**src/rtl/alu_opc_pkg.sv**
```systemverilog
// alu_opc_pkg
// Shared definitions for the ALU operand collector: FSM state encoding,
// the single-operand command codes of both command sets, and a helper
// that reports which operands a command consumes.
package alu_opc_pkg;

   typedef enum logic [1:0] {
      IDLE   = 2'd0,
      WAIT_A = 2'd1,
      WAIT_B = 2'd2
   } state_t;

   // Arithmetic set (MODE=1), single-operand commands
   localparam logic [7:0] ARITH_INC_A = 8'd4;
   localparam logic [7:0] ARITH_DEC_A = 8'd5;
   localparam logic [7:0] ARITH_INC_B = 8'd6;
   localparam logic [7:0] ARITH_DEC_B = 8'd7;

   // Logical set (MODE=0), single-operand commands
   localparam logic [7:0] LOGIC_NOT_A = 8'd6;
   localparam logic [7:0] LOGIC_NOT_B = 8'd7;
   localparam logic [7:0] LOGIC_SHR_A = 8'd8;
   localparam logic [7:0] LOGIC_SHL_A = 8'd9;
   localparam logic [7:0] LOGIC_SHR_B = 8'd10;
   localparam logic [7:0] LOGIC_SHL_B = 8'd11;

   // Returns {need_b, need_a}. Anything not listed is a two-operand command.
   function automatic logic [1:0] op_need(input logic mode, input logic [7:0] cmd);
      logic [1:0] need;
      need = 2'b11;
      if (mode) begin
         case (cmd)
            ARITH_INC_A, ARITH_DEC_A: need = 2'b01;
            ARITH_INC_B, ARITH_DEC_B: need = 2'b10;
            default:                  need = 2'b11;
         endcase
      end else begin
         case (cmd)
            LOGIC_NOT_A, LOGIC_SHR_A, LOGIC_SHL_A: need = 2'b01;
            LOGIC_NOT_B, LOGIC_SHR_B, LOGIC_SHL_B: need = 2'b10;
            default:                               need = 2'b11;
         endcase
      end
      return need;
   endfunction

endpackage

```
**src/rtl/alu_opc_timer.sv**
```systemverilog
// alu_opc_timer
// Counts clock-enabled wait cycles for the operand collector.
// Ports: clk, rst (async, active-high), clear (synchronous, wins over
// enable), enable (count this cycle), expired (the current wait cycle is
// the last one in which the missing operand may still arrive).
module alu_opc_timer #(
   parameter int TIMEOUT = 16
) (
   input  logic clk,
   input  logic rst,
   input  logic clear,
   input  logic enable,
   output logic expired
);

   localparam int CW = (TIMEOUT < 2) ? 1 : $clog2(TIMEOUT);

   logic [CW-1:0] cnt;

   // cnt holds (wait cycle number - 1), so it reaches TIMEOUT-1 on the
   // final accepted cycle and never needs to count past it.
   assign expired = (cnt == CW'(TIMEOUT - 1));

   always_ff @(posedge clk or posedge rst) begin
      if (rst)
         cnt <= '0;
      else if (clear)
         cnt <= '0;
      else if (enable && !expired)
         cnt <= cnt + 1'b1;
   end

endmodule

```
**src/rtl/alu_operand_collector.sv**
```systemverilog
// alu_operand_collector
// Gathers OPA/OPB (which may arrive on different cycles) into one complete
// operation for the ALU core and presents it as a single-cycle OP_VALID pulse.
// Ports:
//   CLK, RST (async, active-high), CE (clock enable, freezes all state)
//   MODE, CMD, INP_VALID[1:0] (bit0 OPA, bit1 OPB), OPA, OPB, CIN
//   OP_VALID, OP_MODE, OP_CMD, OP_A, OP_B, OP_CIN : collected operation
//   TIMEOUT_ERR : pulse when a missing operand never arrived
//   BUSY        : waiting for a missing operand
// Build option: define ALU_OPC_TIMEOUT_EN to abandon a wait after TIMEOUT
// enabled cycles; otherwise a wait lasts until the operand arrives or reset.
module alu_operand_collector
   import alu_opc_pkg::*;
#(
   parameter int WIDTH     = 8,
   parameter int CMD_WIDTH = 4,
   parameter int TIMEOUT   = 16
) (
   input  logic                 CLK,
   input  logic                 RST,
   input  logic                 CE,
   input  logic                 MODE,
   input  logic [CMD_WIDTH-1:0] CMD,
   input  logic [1:0]           INP_VALID,
   input  logic [WIDTH-1:0]     OPA,
   input  logic [WIDTH-1:0]     OPB,
   input  logic                 CIN,
   output logic                 OP_VALID,
   output logic                 OP_MODE,
   output logic [CMD_WIDTH-1:0] OP_CMD,
   output logic [WIDTH-1:0]     OP_A,
   output logic [WIDTH-1:0]     OP_B,
   output logic                 OP_CIN,
   output logic                 TIMEOUT_ERR,
   output logic                 BUSY
);

   state_t               state;
   logic                 lat_mode;
   logic [CMD_WIDTH-1:0] lat_cmd;
   logic [WIDTH-1:0]     lat_a;
   logic [WIDTH-1:0]     lat_b;
   logic                 lat_cin;
   logic [1:0]           need;
   logic                 expired;

   assign need = op_need(MODE, 8'(CMD));
   assign BUSY = (state != IDLE);

`ifdef ALU_OPC_TIMEOUT_EN
   alu_opc_timer #(.TIMEOUT(TIMEOUT)) u_timer (
      .clk     (CLK),
      .rst     (RST),
      .clear   (CE && state == IDLE),
      .enable  (CE && state != IDLE),
      .expired (expired)
   );
`else
   assign expired = 1'b0;
`endif

   // Pulses are rebuilt every edge so they last exactly one cycle and are
   // never produced on a CE=0 edge. The OP_* data registers only load on
   // completion, so they hold the last operation between pulses.
   always_ff @(posedge CLK or posedge RST) begin
      if (RST) begin
         state       <= IDLE;
         lat_mode    <= 1'b0;
         lat_cmd     <= '0;
         lat_a       <= '0;
         lat_b       <= '0;
         lat_cin     <= 1'b0;
         OP_VALID    <= 1'b0;
         OP_MODE     <= 1'b0;
         OP_CMD      <= '0;
         OP_A        <= '0;
         OP_B        <= '0;
         OP_CIN      <= 1'b0;
         TIMEOUT_ERR <= 1'b0;
      end else begin
         OP_VALID    <= 1'b0;
         TIMEOUT_ERR <= 1'b0;
         if (CE) begin
            case (state)
               IDLE: begin
                  if ((INP_VALID & need) == need) begin
                     OP_VALID <= 1'b1;
                     OP_MODE  <= MODE;
                     OP_CMD   <= CMD;
                     OP_A     <= OPA;
                     OP_B     <= OPB;
                     OP_CIN   <= CIN;
                  end else if (need == 2'b11 && INP_VALID != 2'b00) begin
                     lat_mode <= MODE;
                     lat_cmd  <= CMD;
                     lat_a    <= OPA;
                     lat_b    <= OPB;
                     lat_cin  <= CIN;
                     state    <= INP_VALID[0] ? WAIT_B : WAIT_A;
                  end
               end
               WAIT_A, WAIT_B: begin
                  // A fresh copy of the already-held operand, if flagged
                  // valid alongside the missing one, replaces the latched one.
                  if ((state == WAIT_A) ? INP_VALID[0] : INP_VALID[1]) begin
                     OP_VALID <= 1'b1;
                     OP_MODE  <= lat_mode;
                     OP_CMD   <= lat_cmd;
                     OP_A     <= INP_VALID[0] ? OPA : lat_a;
                     OP_B     <= INP_VALID[1] ? OPB : lat_b;
                     OP_CIN   <= lat_cin;
                     state    <= IDLE;
                  end else if (expired) begin
                     TIMEOUT_ERR <= 1'b1;
                     state       <= IDLE;
                  end
               end
               default: state <= IDLE;
            endcase
         end
      end
   end

endmodule

```
**config.mk**
```make
export PLATFORM = ihp-sg13g2
export DESIGN_NAME = alu_operand_collector
export DESIGN_NICKNAME = d
export VERILOG_FILES = /design/src/rtl/alu_opc_pkg.sv /design/src/rtl/alu_opc_timer.sv /design/src/rtl/alu_operand_collector.sv
export SDC_FILE = /design/constraint.sdc
export NUM_CORES = 1
export LEC_CHECK = 0
export BUFFER_PORTS_ARGS = -buffer_cell sg13g2_buf_1
export CAP_MARGIN = 20
export CORE_MARGIN = 30
export CORE_UTILIZATION = 32
export DETAILED_ROUTE_END_ITERATION = 7
export GPL_TIMING_DRIVEN = 1
export REMOVE_ABC_BUFFERS = 1
export SLEW_MARGIN = 20
export SYNTH_ARGS = -nofsm -noshare
export SYNTH_HDL_FRONTEND = slang
export SYNTH_HIERARCHICAL = 1
export SYNTH_SLANG_ARGS = --single-unit
```
**constraint.sdc**
```tcl
create_clock -name CLK -period 1.2 [get_ports CLK]
set_input_delay 0 -clock CLK [delete_from_list [all_inputs] [get_ports CLK]]
set_output_delay 0 -clock CLK [all_outputs]
set_load 0.005 [all_outputs]
```
==> results.toml, run 1 <==
[status]
status = "finished clean"

[final_layout]
multi_input_area_mm2 = 0.00150
drive_above_1_share_pct = 10.0
utilization_pct = 40.0
syn_to_final_growth_pct = 22.2
diodes = 0
fill_cells = 742
seq_area_mm2 = 0.00230
nets = 277

[sta]
fin_crit_ns = 1.14
relSlewSlack_pct = 92.3
fmax_ghz = 0.877
whs_ns = 0.0120
finalClockSkew_ns = 0.00531
finalHoldViolations = 0
rsz0062_at_grt = "no"
finalSetupViolCount = 0
slew_viol_final = 0
drv_fanout = 0
post-route-period-util_pct = 95.0
tightestPinTransition_ns = 0.192

[critical_path]
r2r_slack_ns = 0.06
reg2reg_to = "OP_A[7]"
critPathRequiredTime_ns = 1.32
r2r_cells = 7
crit_arrival_ns = 1.26
reg2reg_from = "state[1]"
start_kind = "flip-flop"
path_class = "flip-flop to flip-flop"
worstSetupEndpointType = "flip-flop"
worstPathMaxFanout = 7

[min_path]
hold_depth = 2
hold_path_end = "lat_cmd[0]"
worstHoldStart = "CMD[0]"
hp-class = "primary input to flip-flop"

[die]
start_util_pct = 32.7
fp.dieH_um = 172
core_area_mm2 = 0.0122
tapCellCount = 0
die_w_um = 172
boundaryPins = 52
rows = 29
die-area_mm2 = 0.0295

[logic_synthesis]
synth.most_common_cell = "mux2_1"
yosysTopAreaCell = "dfrbpq_1"
ys_top_cells_by_count = "mux2_1 (66), dfrbpq_1 (47), nor2_1 (5)"
synth_cells = 157
yosys-top-cells-area = "dfrbpq_1 (58%), mux2_1 (30%), buf_8 (1.8%), buf_16 (1.1%), nor2_1 (0.91%)"
synth_top_flop_cell = "dfrbpq_1"
avgSynthCellArea_um2 = 25.4
syn-cell-area_mm2 = 0.00399
ys_seq_elements = 47
synth_top_area_share_pct = 57.7
yosys_warnings = 3
ys_seq_area_share_pct = 57.7
synth_cell_types = 26

[routing]
drt_iter0_drc = 82
drtPass1Iterations = 4
wl_per_cell_um = 31.9
ant_nets = 0
drt_wl_total_um = 7950
drc_errors = 0
num_vias = 1493
via_per_inst = 6.00

[power_and_ir_drop]
p_switching_mw = 1.05
p_int_mw = 4.27
total_leakage_power_nw = 489
ir_drop_mv = 6.44
p_comb_share_pct = 24.9
p_total_mw = 5.32
seqPwrFrac_pct = 63.5
swShare_pct = 19.8
cellPowerDensity_mw_per_mm2 = 1090
pwr-share-clk_pct = 11.5

[cts]
root_buffer = "buf_4"
cts_tree = "built"
clk_path_buf_depth = 2
cts.reportedPaths.clkPinSlew_ns = 0.05
clock_latency_ns = 0.24
numCtsBuffers = 9
htreeDepth = 3
clock-sinks = 47

[flow_run]
max_cap_violations = 0

[grt]
grtUsageTotal_pct = 3.77
grt_pass1_wl_um = 11800
grt_max_degree = 9
grt_pass1_vias = 1658
antenna_found_initial = 0
grt-ovfl-total = 0

[place]
gp_congestion = 0.502
port_buffers = 50
dp_hpwl_um = 6170
[kinds of logic (layout without fill, tap and decap cells)]
logic type,Yosys count,count (layout),share of synthesized area (%)
flip-flops,47,47,57.7
AND/OR/NAND/NOR,20,20,4.73
multiplexers,66,66,30.0
AO/OA/AOI/OAI,8,8,2.04
XOR/XNOR,2,2,0.727
other,1,1,0.182
buffers and inverters,13,105,4.68
[flip-flops by register name, summed over array words and instances, names as in the netlist]
signal / count
OP_CMD: 4
lat_b: 8
OP_A: 8
lat_a: 8
OP_CIN: 1
state: 2
OP_VALID: 1
lat_cmd: 4
OP_MODE: 1
OP_B: 8
lat_cin: 1
lat_mode: 1
[power groups by stage]
stage / Combinational, mW / Clock, mW / Sequential (mW)
floorplan: 0.806 / 0 / 3.36
global placement: 1.30 / 0 / 3.40
detailed placement: 1.32 / 0 / 3.41
CTS: 1.36 / 0.636 / 3.39
global route: 1.47 / 0.688 / 3.45
finish: 1.33 / 0.614 / 3.38
[worst max-delay path, stage by stage (launching register included)]
cell and delay, ns:
dfrbpq_1 0.23, or2_1 0.13, nor2_1 0.05, nand3_1 0.06, and4_2 0.22, buf_8 0.10, buf_8 0.08, mux2_1 0.15
[cell usage in the layout, fill, tap and decap left out, types with 2 or more instances in the layout]
cell           netlist  layout
nor2_1               5       5
dlygate4sd3_1        0      19
o21ai_1              3       3
inv_1                4       5
mux2_1              66      66
buf_4                1       9
buf_8                3       4
nand3_1              2       2
dfrbpq_1            47      46
nor2b_1              2       2
or2_1                3       3
buf_1                1      61
a22oi_1              3       3
nor2_2               2       2
buf_2                3       7
[repair_timing]
item	4_1_cts	5_1_grt
hold endpoints to repair	19	0
setup endpoints to repair	0	12
hold buffers	19	0
setup buffers	0	2
resized for setup	0	2
[worst max-delay path by stage]
| stage | from | end | slack [ns] | cells after the start |
|---|---|---|---|---|
| floorplan | state[1] | OP_A[0] | -0.06 | 5 |
| global placement | MODE | lat_b[2] | 0.07 | 7 |
| detailed placement | CMD[1] | lat_b[3] | 0.02 | 7 |
| CTS | state[0] | OP_B[0] | 0.008 | 7 |
| global route | state[1] | OP_A[6] | 0.01 | 7 |
| finish | state[1] | OP_A[7] | 0.06 | 7 |
[area by class of cell]
type	count	area share (%)
inverters	4	0.446
clock inverters	1	0.112
tie cells	1	0.149
multi-input cells	96	30.7
repair buffers	91	18.7
clock buffers	9	2.68
flip-flops and latches	47	47.2
[routing by layer]
metal / part of all wire (%) / up-vias / routed length (um) / global-route usage (%)
Metal3: 46 / 31 / 3620 / 6.11
Metal5: 0 / - / 0 / 0
Metal2: 53 / 687 / 4190 / 9.31
Metal1: - / 775 / - / -
Metal4: 1.7 / 0 / 132 / 0
[through the flow]
step	instance area, um2	std cells	setup WS, ns	setup TNS [ns]
detailed placement	4410	218	0.0220	0
global placement	4410	218	0.0731	0
finish	4880	249	0.0600	0
global route	4880	249	0.0104	0
floorplan	3830	148	-0.0568	-1.30
CTS	4860	247	0.00843	0
(Power assumes the default switching activity.)
==> inputs of run 2 (changes only) <==
--- a/config.mk
+++ b/config.mk
@@ -13,4 +13,5 @@
 export GPL_TIMING_DRIVEN = 1
 export REMOVE_ABC_BUFFERS = 1
+export SKIP_CTS_REPAIR_TIMING = 1
 export SLEW_MARGIN = 20
 export SYNTH_ARGS = -nofsm -noshare
==> constraint.sdc (replaced) <==
create_clock -name CLK -period 1.2 [get_ports CLK]
set_input_delay 0.12 -clock CLK [delete_from_list [all_inputs] [get_ports CLK]]
set_output_delay 0.12 -clock CLK [all_outputs]
set_load 0.005 [all_outputs]
==> run 2 against run 1 <==
Against the previous run:
- via count shrank 7.5%
- clock-buffer cell count unchanged
- maximum frequency rose by 1.4%
- clock power grew 1%
- core utilization down 2.4 points
- flip-flop and latch count is the same
- design area shrank 6.1%
- die area is the same
- worst setup slack better by 0.016 ns
- hold slack improved by 0.060 ns
- total power shrank 1.0%
==> results.toml, run 2 (synthesized netlist as in run 1, its figures left out) <==
[routing]
drt_iter0_drc = 55
num_vias = 1381
drc_errors = 0
drt_wl_total_um = 7490
drtPass1Iterations = 4
wl_metal3_um = 3500
detailroute.wirelength.metal4_um = 30
ant_nets = 0
wl_per_cell_um = 32.1
routed.top_layer = "Metal4"
wl_metal2_um = 3960
via_per_inst = 5.93

[grt]
grtUsageTotal_pct = 3.52
antenna_found_initial = 0
grt_pass1_vias = 1564
grt_max_degree = 9
grt_pass1_wl_um = 11000
grt-ovfl-total = 0

[place]
dpl_worst_slack_ns = -0.0202
dp_hpwl_um = 5990
port_buffers = 50
gp_congestion = 0.499

[critical_path]
path_delay_family = "simple AND/OR/NAND/NOR gates"
crit_slowest_cell = "dfrbpq_1"
worstPathMaxFanout = 8
path_class = "flip-flop to flip-flop"
max_stage_delay_ns = 0.24
path_cells = "or2_1 -> nor2_1 -> nand3_1 -> and4_1 -> buf_8 -> buf_8 -> mux2_1"
worstSetupEndpointType = "flip-flop"
start_kind = "flip-flop"
cp_common_cell = "buf_8"
path_buf_inv = 2
crit_arrival_ns = 1.24
critPathRequiredTime_ns = 1.31

[cts]
htreeDepth = 3
cts_tree = "built"
clk_path_buf_depth = 2
root_buffer = "buf_4"
numCtsBuffers = 9
cts.reportedPaths.clkPinSlew_ns = 0.05
clock_latency_ns = 0.23
clock-sinks = 47

[power_and_ir_drop]
ir_drop_mv = 4.47
total_leakage_power_nw = 503
cellPowerDensity_mw_per_mm2 = 1150

[sta]
finalSetupViolCount = 0
tightestPinTransition_ns = 0.214
fin_crit_ns = 1.12
slew_viol_final = 0
fmax_ghz = 0.890
finalHoldViolations = 0
whs_ns = 0.0719
finalSetupTns_ns = 0
rsz0062_at_grt = "no"
relSlewSlack_pct = 91.5
finalClockSkew_ns = 0.00395
finalWorstSetupSlack_ns = 0.0762
drv_fanout = 0
post-route-period-util_pct = 93.7

[final_layout]
syn_to_final_growth_pct = 14.8
nets = 261
utilization_pct = 37.5
drive_above_1_share_pct = 9.87
final_cell_mix = "mux2_1 (66), buf_1 (64), dfrbpq_1 (47), buf_4 (11), buf_2 (6)"
diodes = 0
mostFrequentLayoutCell = "mux2_1"

[die]
rows = 29
core_area_mm2 = 0.0122
die-area_mm2 = 0.0295
die_w_um = 172
fp.dieH_um = 172
boundaryPins = 52
tapCellCount = 0
start_util_pct = 32.7

[flow_run]
max_cap_violations = 0

[status]
status = "finished clean"

[min_path]
hp-class = "primary input to flip-flop"
[run 2: where the power goes]
part	switching [mW]	internal (mW)
clock	0.343	0.278
sequential	0.234	3.14
combinational	0.460	0.810
[run 2: path summary, 6_finish.rpt]
check,startpoint,end,slack (ns),depth (start not counted)
max,state[0],OP_A[7],0.08,7
min in group asynchronous,RST,OP_A[4],0.22,2
max reg2reg,state[0],OP_A[7],0.08,7
max in group asynchronous,RST,lat_a[7],0.63,4
min,CE,state[0],0.07,2
min reg2reg,OP_B[7],OP_B[7],0.32,1
[run 2: cell type report]
class                   count  area, um2
inverters                   4       21.8
clock inverters             1       5.44
repair buffers             75        619
fillers                   753       7620
tie cells                   1       7.26
flip-flops and latches     47       2300
multi-input cells          96       1500
clock buffers               9        131
[run 2: worst register-to-register path, stage by stage, from the launching register on]
cell and delay (ns):
dfrbpq_1 0.24, or2_1 0.14, nor2_1 0.05, nand3_1 0.05
and4_1 0.18, buf_8 0.10, buf_8 0.09, mux2_1 0.16
[run 2: metal layers]
metal   global-route usage, %  up-vias
Metal5                      0        -
Metal4                      0        0
Metal3                   5.95        4
Metal2                   8.38      629
Metal1                      -      748
[run 2: metrics by stage]
step	power [mW]	std cells	instance area [um2]
2_1_floorplan	4.17	148	3830
3_3_place_gp	4.69	221	4430
3_5_place_dp	4.72	221	4430
4_1_cts	5.34	231	4570
5_1_grt	5.54	233	4580
6_report	5.27	233	4580
==> inputs of run 3 (changes only) <==
- CTS_BUF_LIST: default -> sg13g2_buf_8 sg13g2_buf_16
==> run 3 against run 2 <==
Against the previous run:
- critical path depth unchanged
- final cell count down 0.86%
- non-clock buffer count fell by 2
- combinational power barely moved
- register-to-register slack is essentially flat
- sequential share of layout area down 0.73 points
- via count up 1.0%
- critical endpoint is now OP_B[0]
==> results.toml, run 3 (synthesized netlist as in run 1, its figures left out) <==
[status]
status = "finished clean"

[sta]
finalSetupViolCount = 0
tightestPinTransition_ns = 0.205
rsz0062_at_grt = "no"
post-route-period-util_pct = 93.9
finalClockSkew_ns = 0.00139
relSlewSlack_pct = 91.8
whs_ns = 0.136
fmax_ghz = 0.888
fin_crit_ns = 1.13
drv_fanout = 0
finalSetupTns_ns = 0
finalHoldViolations = 0
slew_viol_final = 0

[routing]
ant_nets = 0
drc_errors = 0
drt_iter0_drc = 40
via_per_inst = 6.04
drtPass1Iterations = 4
wl_per_cell_um = 32.2
drt_wl_total_um = 7450
num_vias = 1395

[die]
die_w_um = 172
core_area_mm2 = 0.0122
tapCellCount = 0
fp.dieH_um = 172
boundaryPins = 52
rows = 29
die-area_mm2 = 0.0295
start_util_pct = 32.7

[cts]
htreeDepth = 3
numCtsBuffers = 9
cts.reportedPaths.clkPinSlew_ns = 0.03
root_buffer = "buf_8"
clk_path_buf_depth = 2
clock_latency_ns = 0.17
clock-sinks = 47
cts_tree = "built"

[grt]
grt_max_degree = 9
use_metal4_pct = 0
busiest_layer = "Metal2"
grt_pass1_wl_um = 11000
grt-ovfl-total = 0
grtUsageTotal_pct = 3.54
grt_use_metal3_pct = 5.95
grt_pass1_vias = 1560
antenna_found_initial = 0
metal2_usage_pct = 8.46

[final_layout]
final_cell_mix = "mux2_1 (66), buf_1 (62), dfrbpq_1 (47), buf_8 (12), buf_2 (6)"
finalNonFillerCells = 231
multi_input_area_mm2 = 0.00150
syn_to_final_growth_pct = 16.4
seq_area_mm2 = 0.00230
diodes = 0
fill_cells = 746
nets = 259
drive_above_1_share_pct = 9.96
mostFrequentLayoutCell = "mux2_1"

[critical_path]
max_stage_delay_ns = 0.23
reg2reg_to = "OP_B[0]"
path_buf_inv = 2
path_cells = "or2_1 -> nor2_1 -> nand3_1 -> and4_1 -> buf_8 -> buf_8 -> mux2_1"
crit_cells = 7
worstPathMaxFanout = 8
worstSetupStartpoint = "state[1]"
worstSetupEndpointType = "flip-flop"
r2r_slack_ns = 0.07
crit_end = "OP_B[0]"
path_delay_family = "simple AND/OR/NAND/NOR gates"
start_kind = "flip-flop"
path_class = "flip-flop to flip-flop"
cp_common_cell = "buf_8"
crit_arrival_ns = 1.18
reg2reg_from = "state[1]"
critPathRequiredTime_ns = 1.26
r2r_cells = 7
crit_slowest_cell = "dfrbpq_1"

[min_path]
hp-class = "primary input to flip-flop"

[power_and_ir_drop]
total_leakage_power_nw = 502
p_total_mw = 5.59
p_int_mw = 4.51
p_switching_mw = 1.08
pwr-share-clk_pct = 16.9
seqPwrFrac_pct = 60.6
p_comb_share_pct = 22.5
swShare_pct = 19.3
ir_drop_mv = 9.80
cellPowerDensity_mw_per_mm2 = 1200

[place]
dp_hpwl_um = 5990
gp_congestion = 0.499
port_buffers = 50
placedCellCount = 221

[flow_run]
max_cap_violations = 0
## run 3: cell types whose count changed in the layout (fill, tap and decap cells not counted)
cell | before | now
buf_8 | 3 | 12
buf_4 | 11 | 2
buf_1 | 64 | 62
## run 3: area by class of cell
| type | count | area share [%] |
|---|---|---|
| clock buffers | 9 | 4.56 |
| clock inverters | 1 | 0.117 |
| inverters | 4 | 0.468 |
| multi-input cells | 96 | 32.2 |
| flip-flops and latches | 47 | 49.5 |
| tie cells | 1 | 0.156 |
| repair buffers | 73 | 13.0 |
## run 3: worst register-to-register path: cells and delay by family (launching register included)
family	cells	stage delay [ns]
buf+inv	2	0.19
flops	1	0.23
mux	1	0.16
simple gates	4	0.43
## run 3: per-layer routing
layer,part of all wire (%),vias up,wire length (um)
Metal4,0.46,0,34
Metal2,52,642,3900
Metal1,-,744,-
Metal5,0,-,0
Metal3,47,9,3510
## run 3: worst min path at each step
stage,from,endpoint,slack (ns),cells past startpoint
CTS,CE,state[0],0.12,2
detailed placement,OP_B[7],OP_B[7],0.31,1
finish,CE,state[0],0.14,2
global route,CE,state[0],0.13,2
global placement,CE,state[0],0.31,2
floorplan,CE,state[0],0.19,1
## run 3: stage by stage
stage          setup slack, ns  cell area, um2  utilization, %
2_1_floorplan          -0.0746            3830               -
3_3_place_gp      -0.000000666            4430            36.3
3_5_place_dp           -0.0202            4430            36.3
4_1_cts                 0.0738            4650            38.1
5_1_grt                0.00797            4650            38.1
6_report                0.0737            4650            38.1
## run 3: power groups by stage
stage	clock, mW	sequential (mW)	combinational, mW
floorplan	0	3.36	0.806
global placement	0	3.40	1.29
detailed placement	0	3.42	1.30
CTS	0.966	3.40	1.31
global route	1.02	3.44	1.40
finish	0.942	3.39	1.26
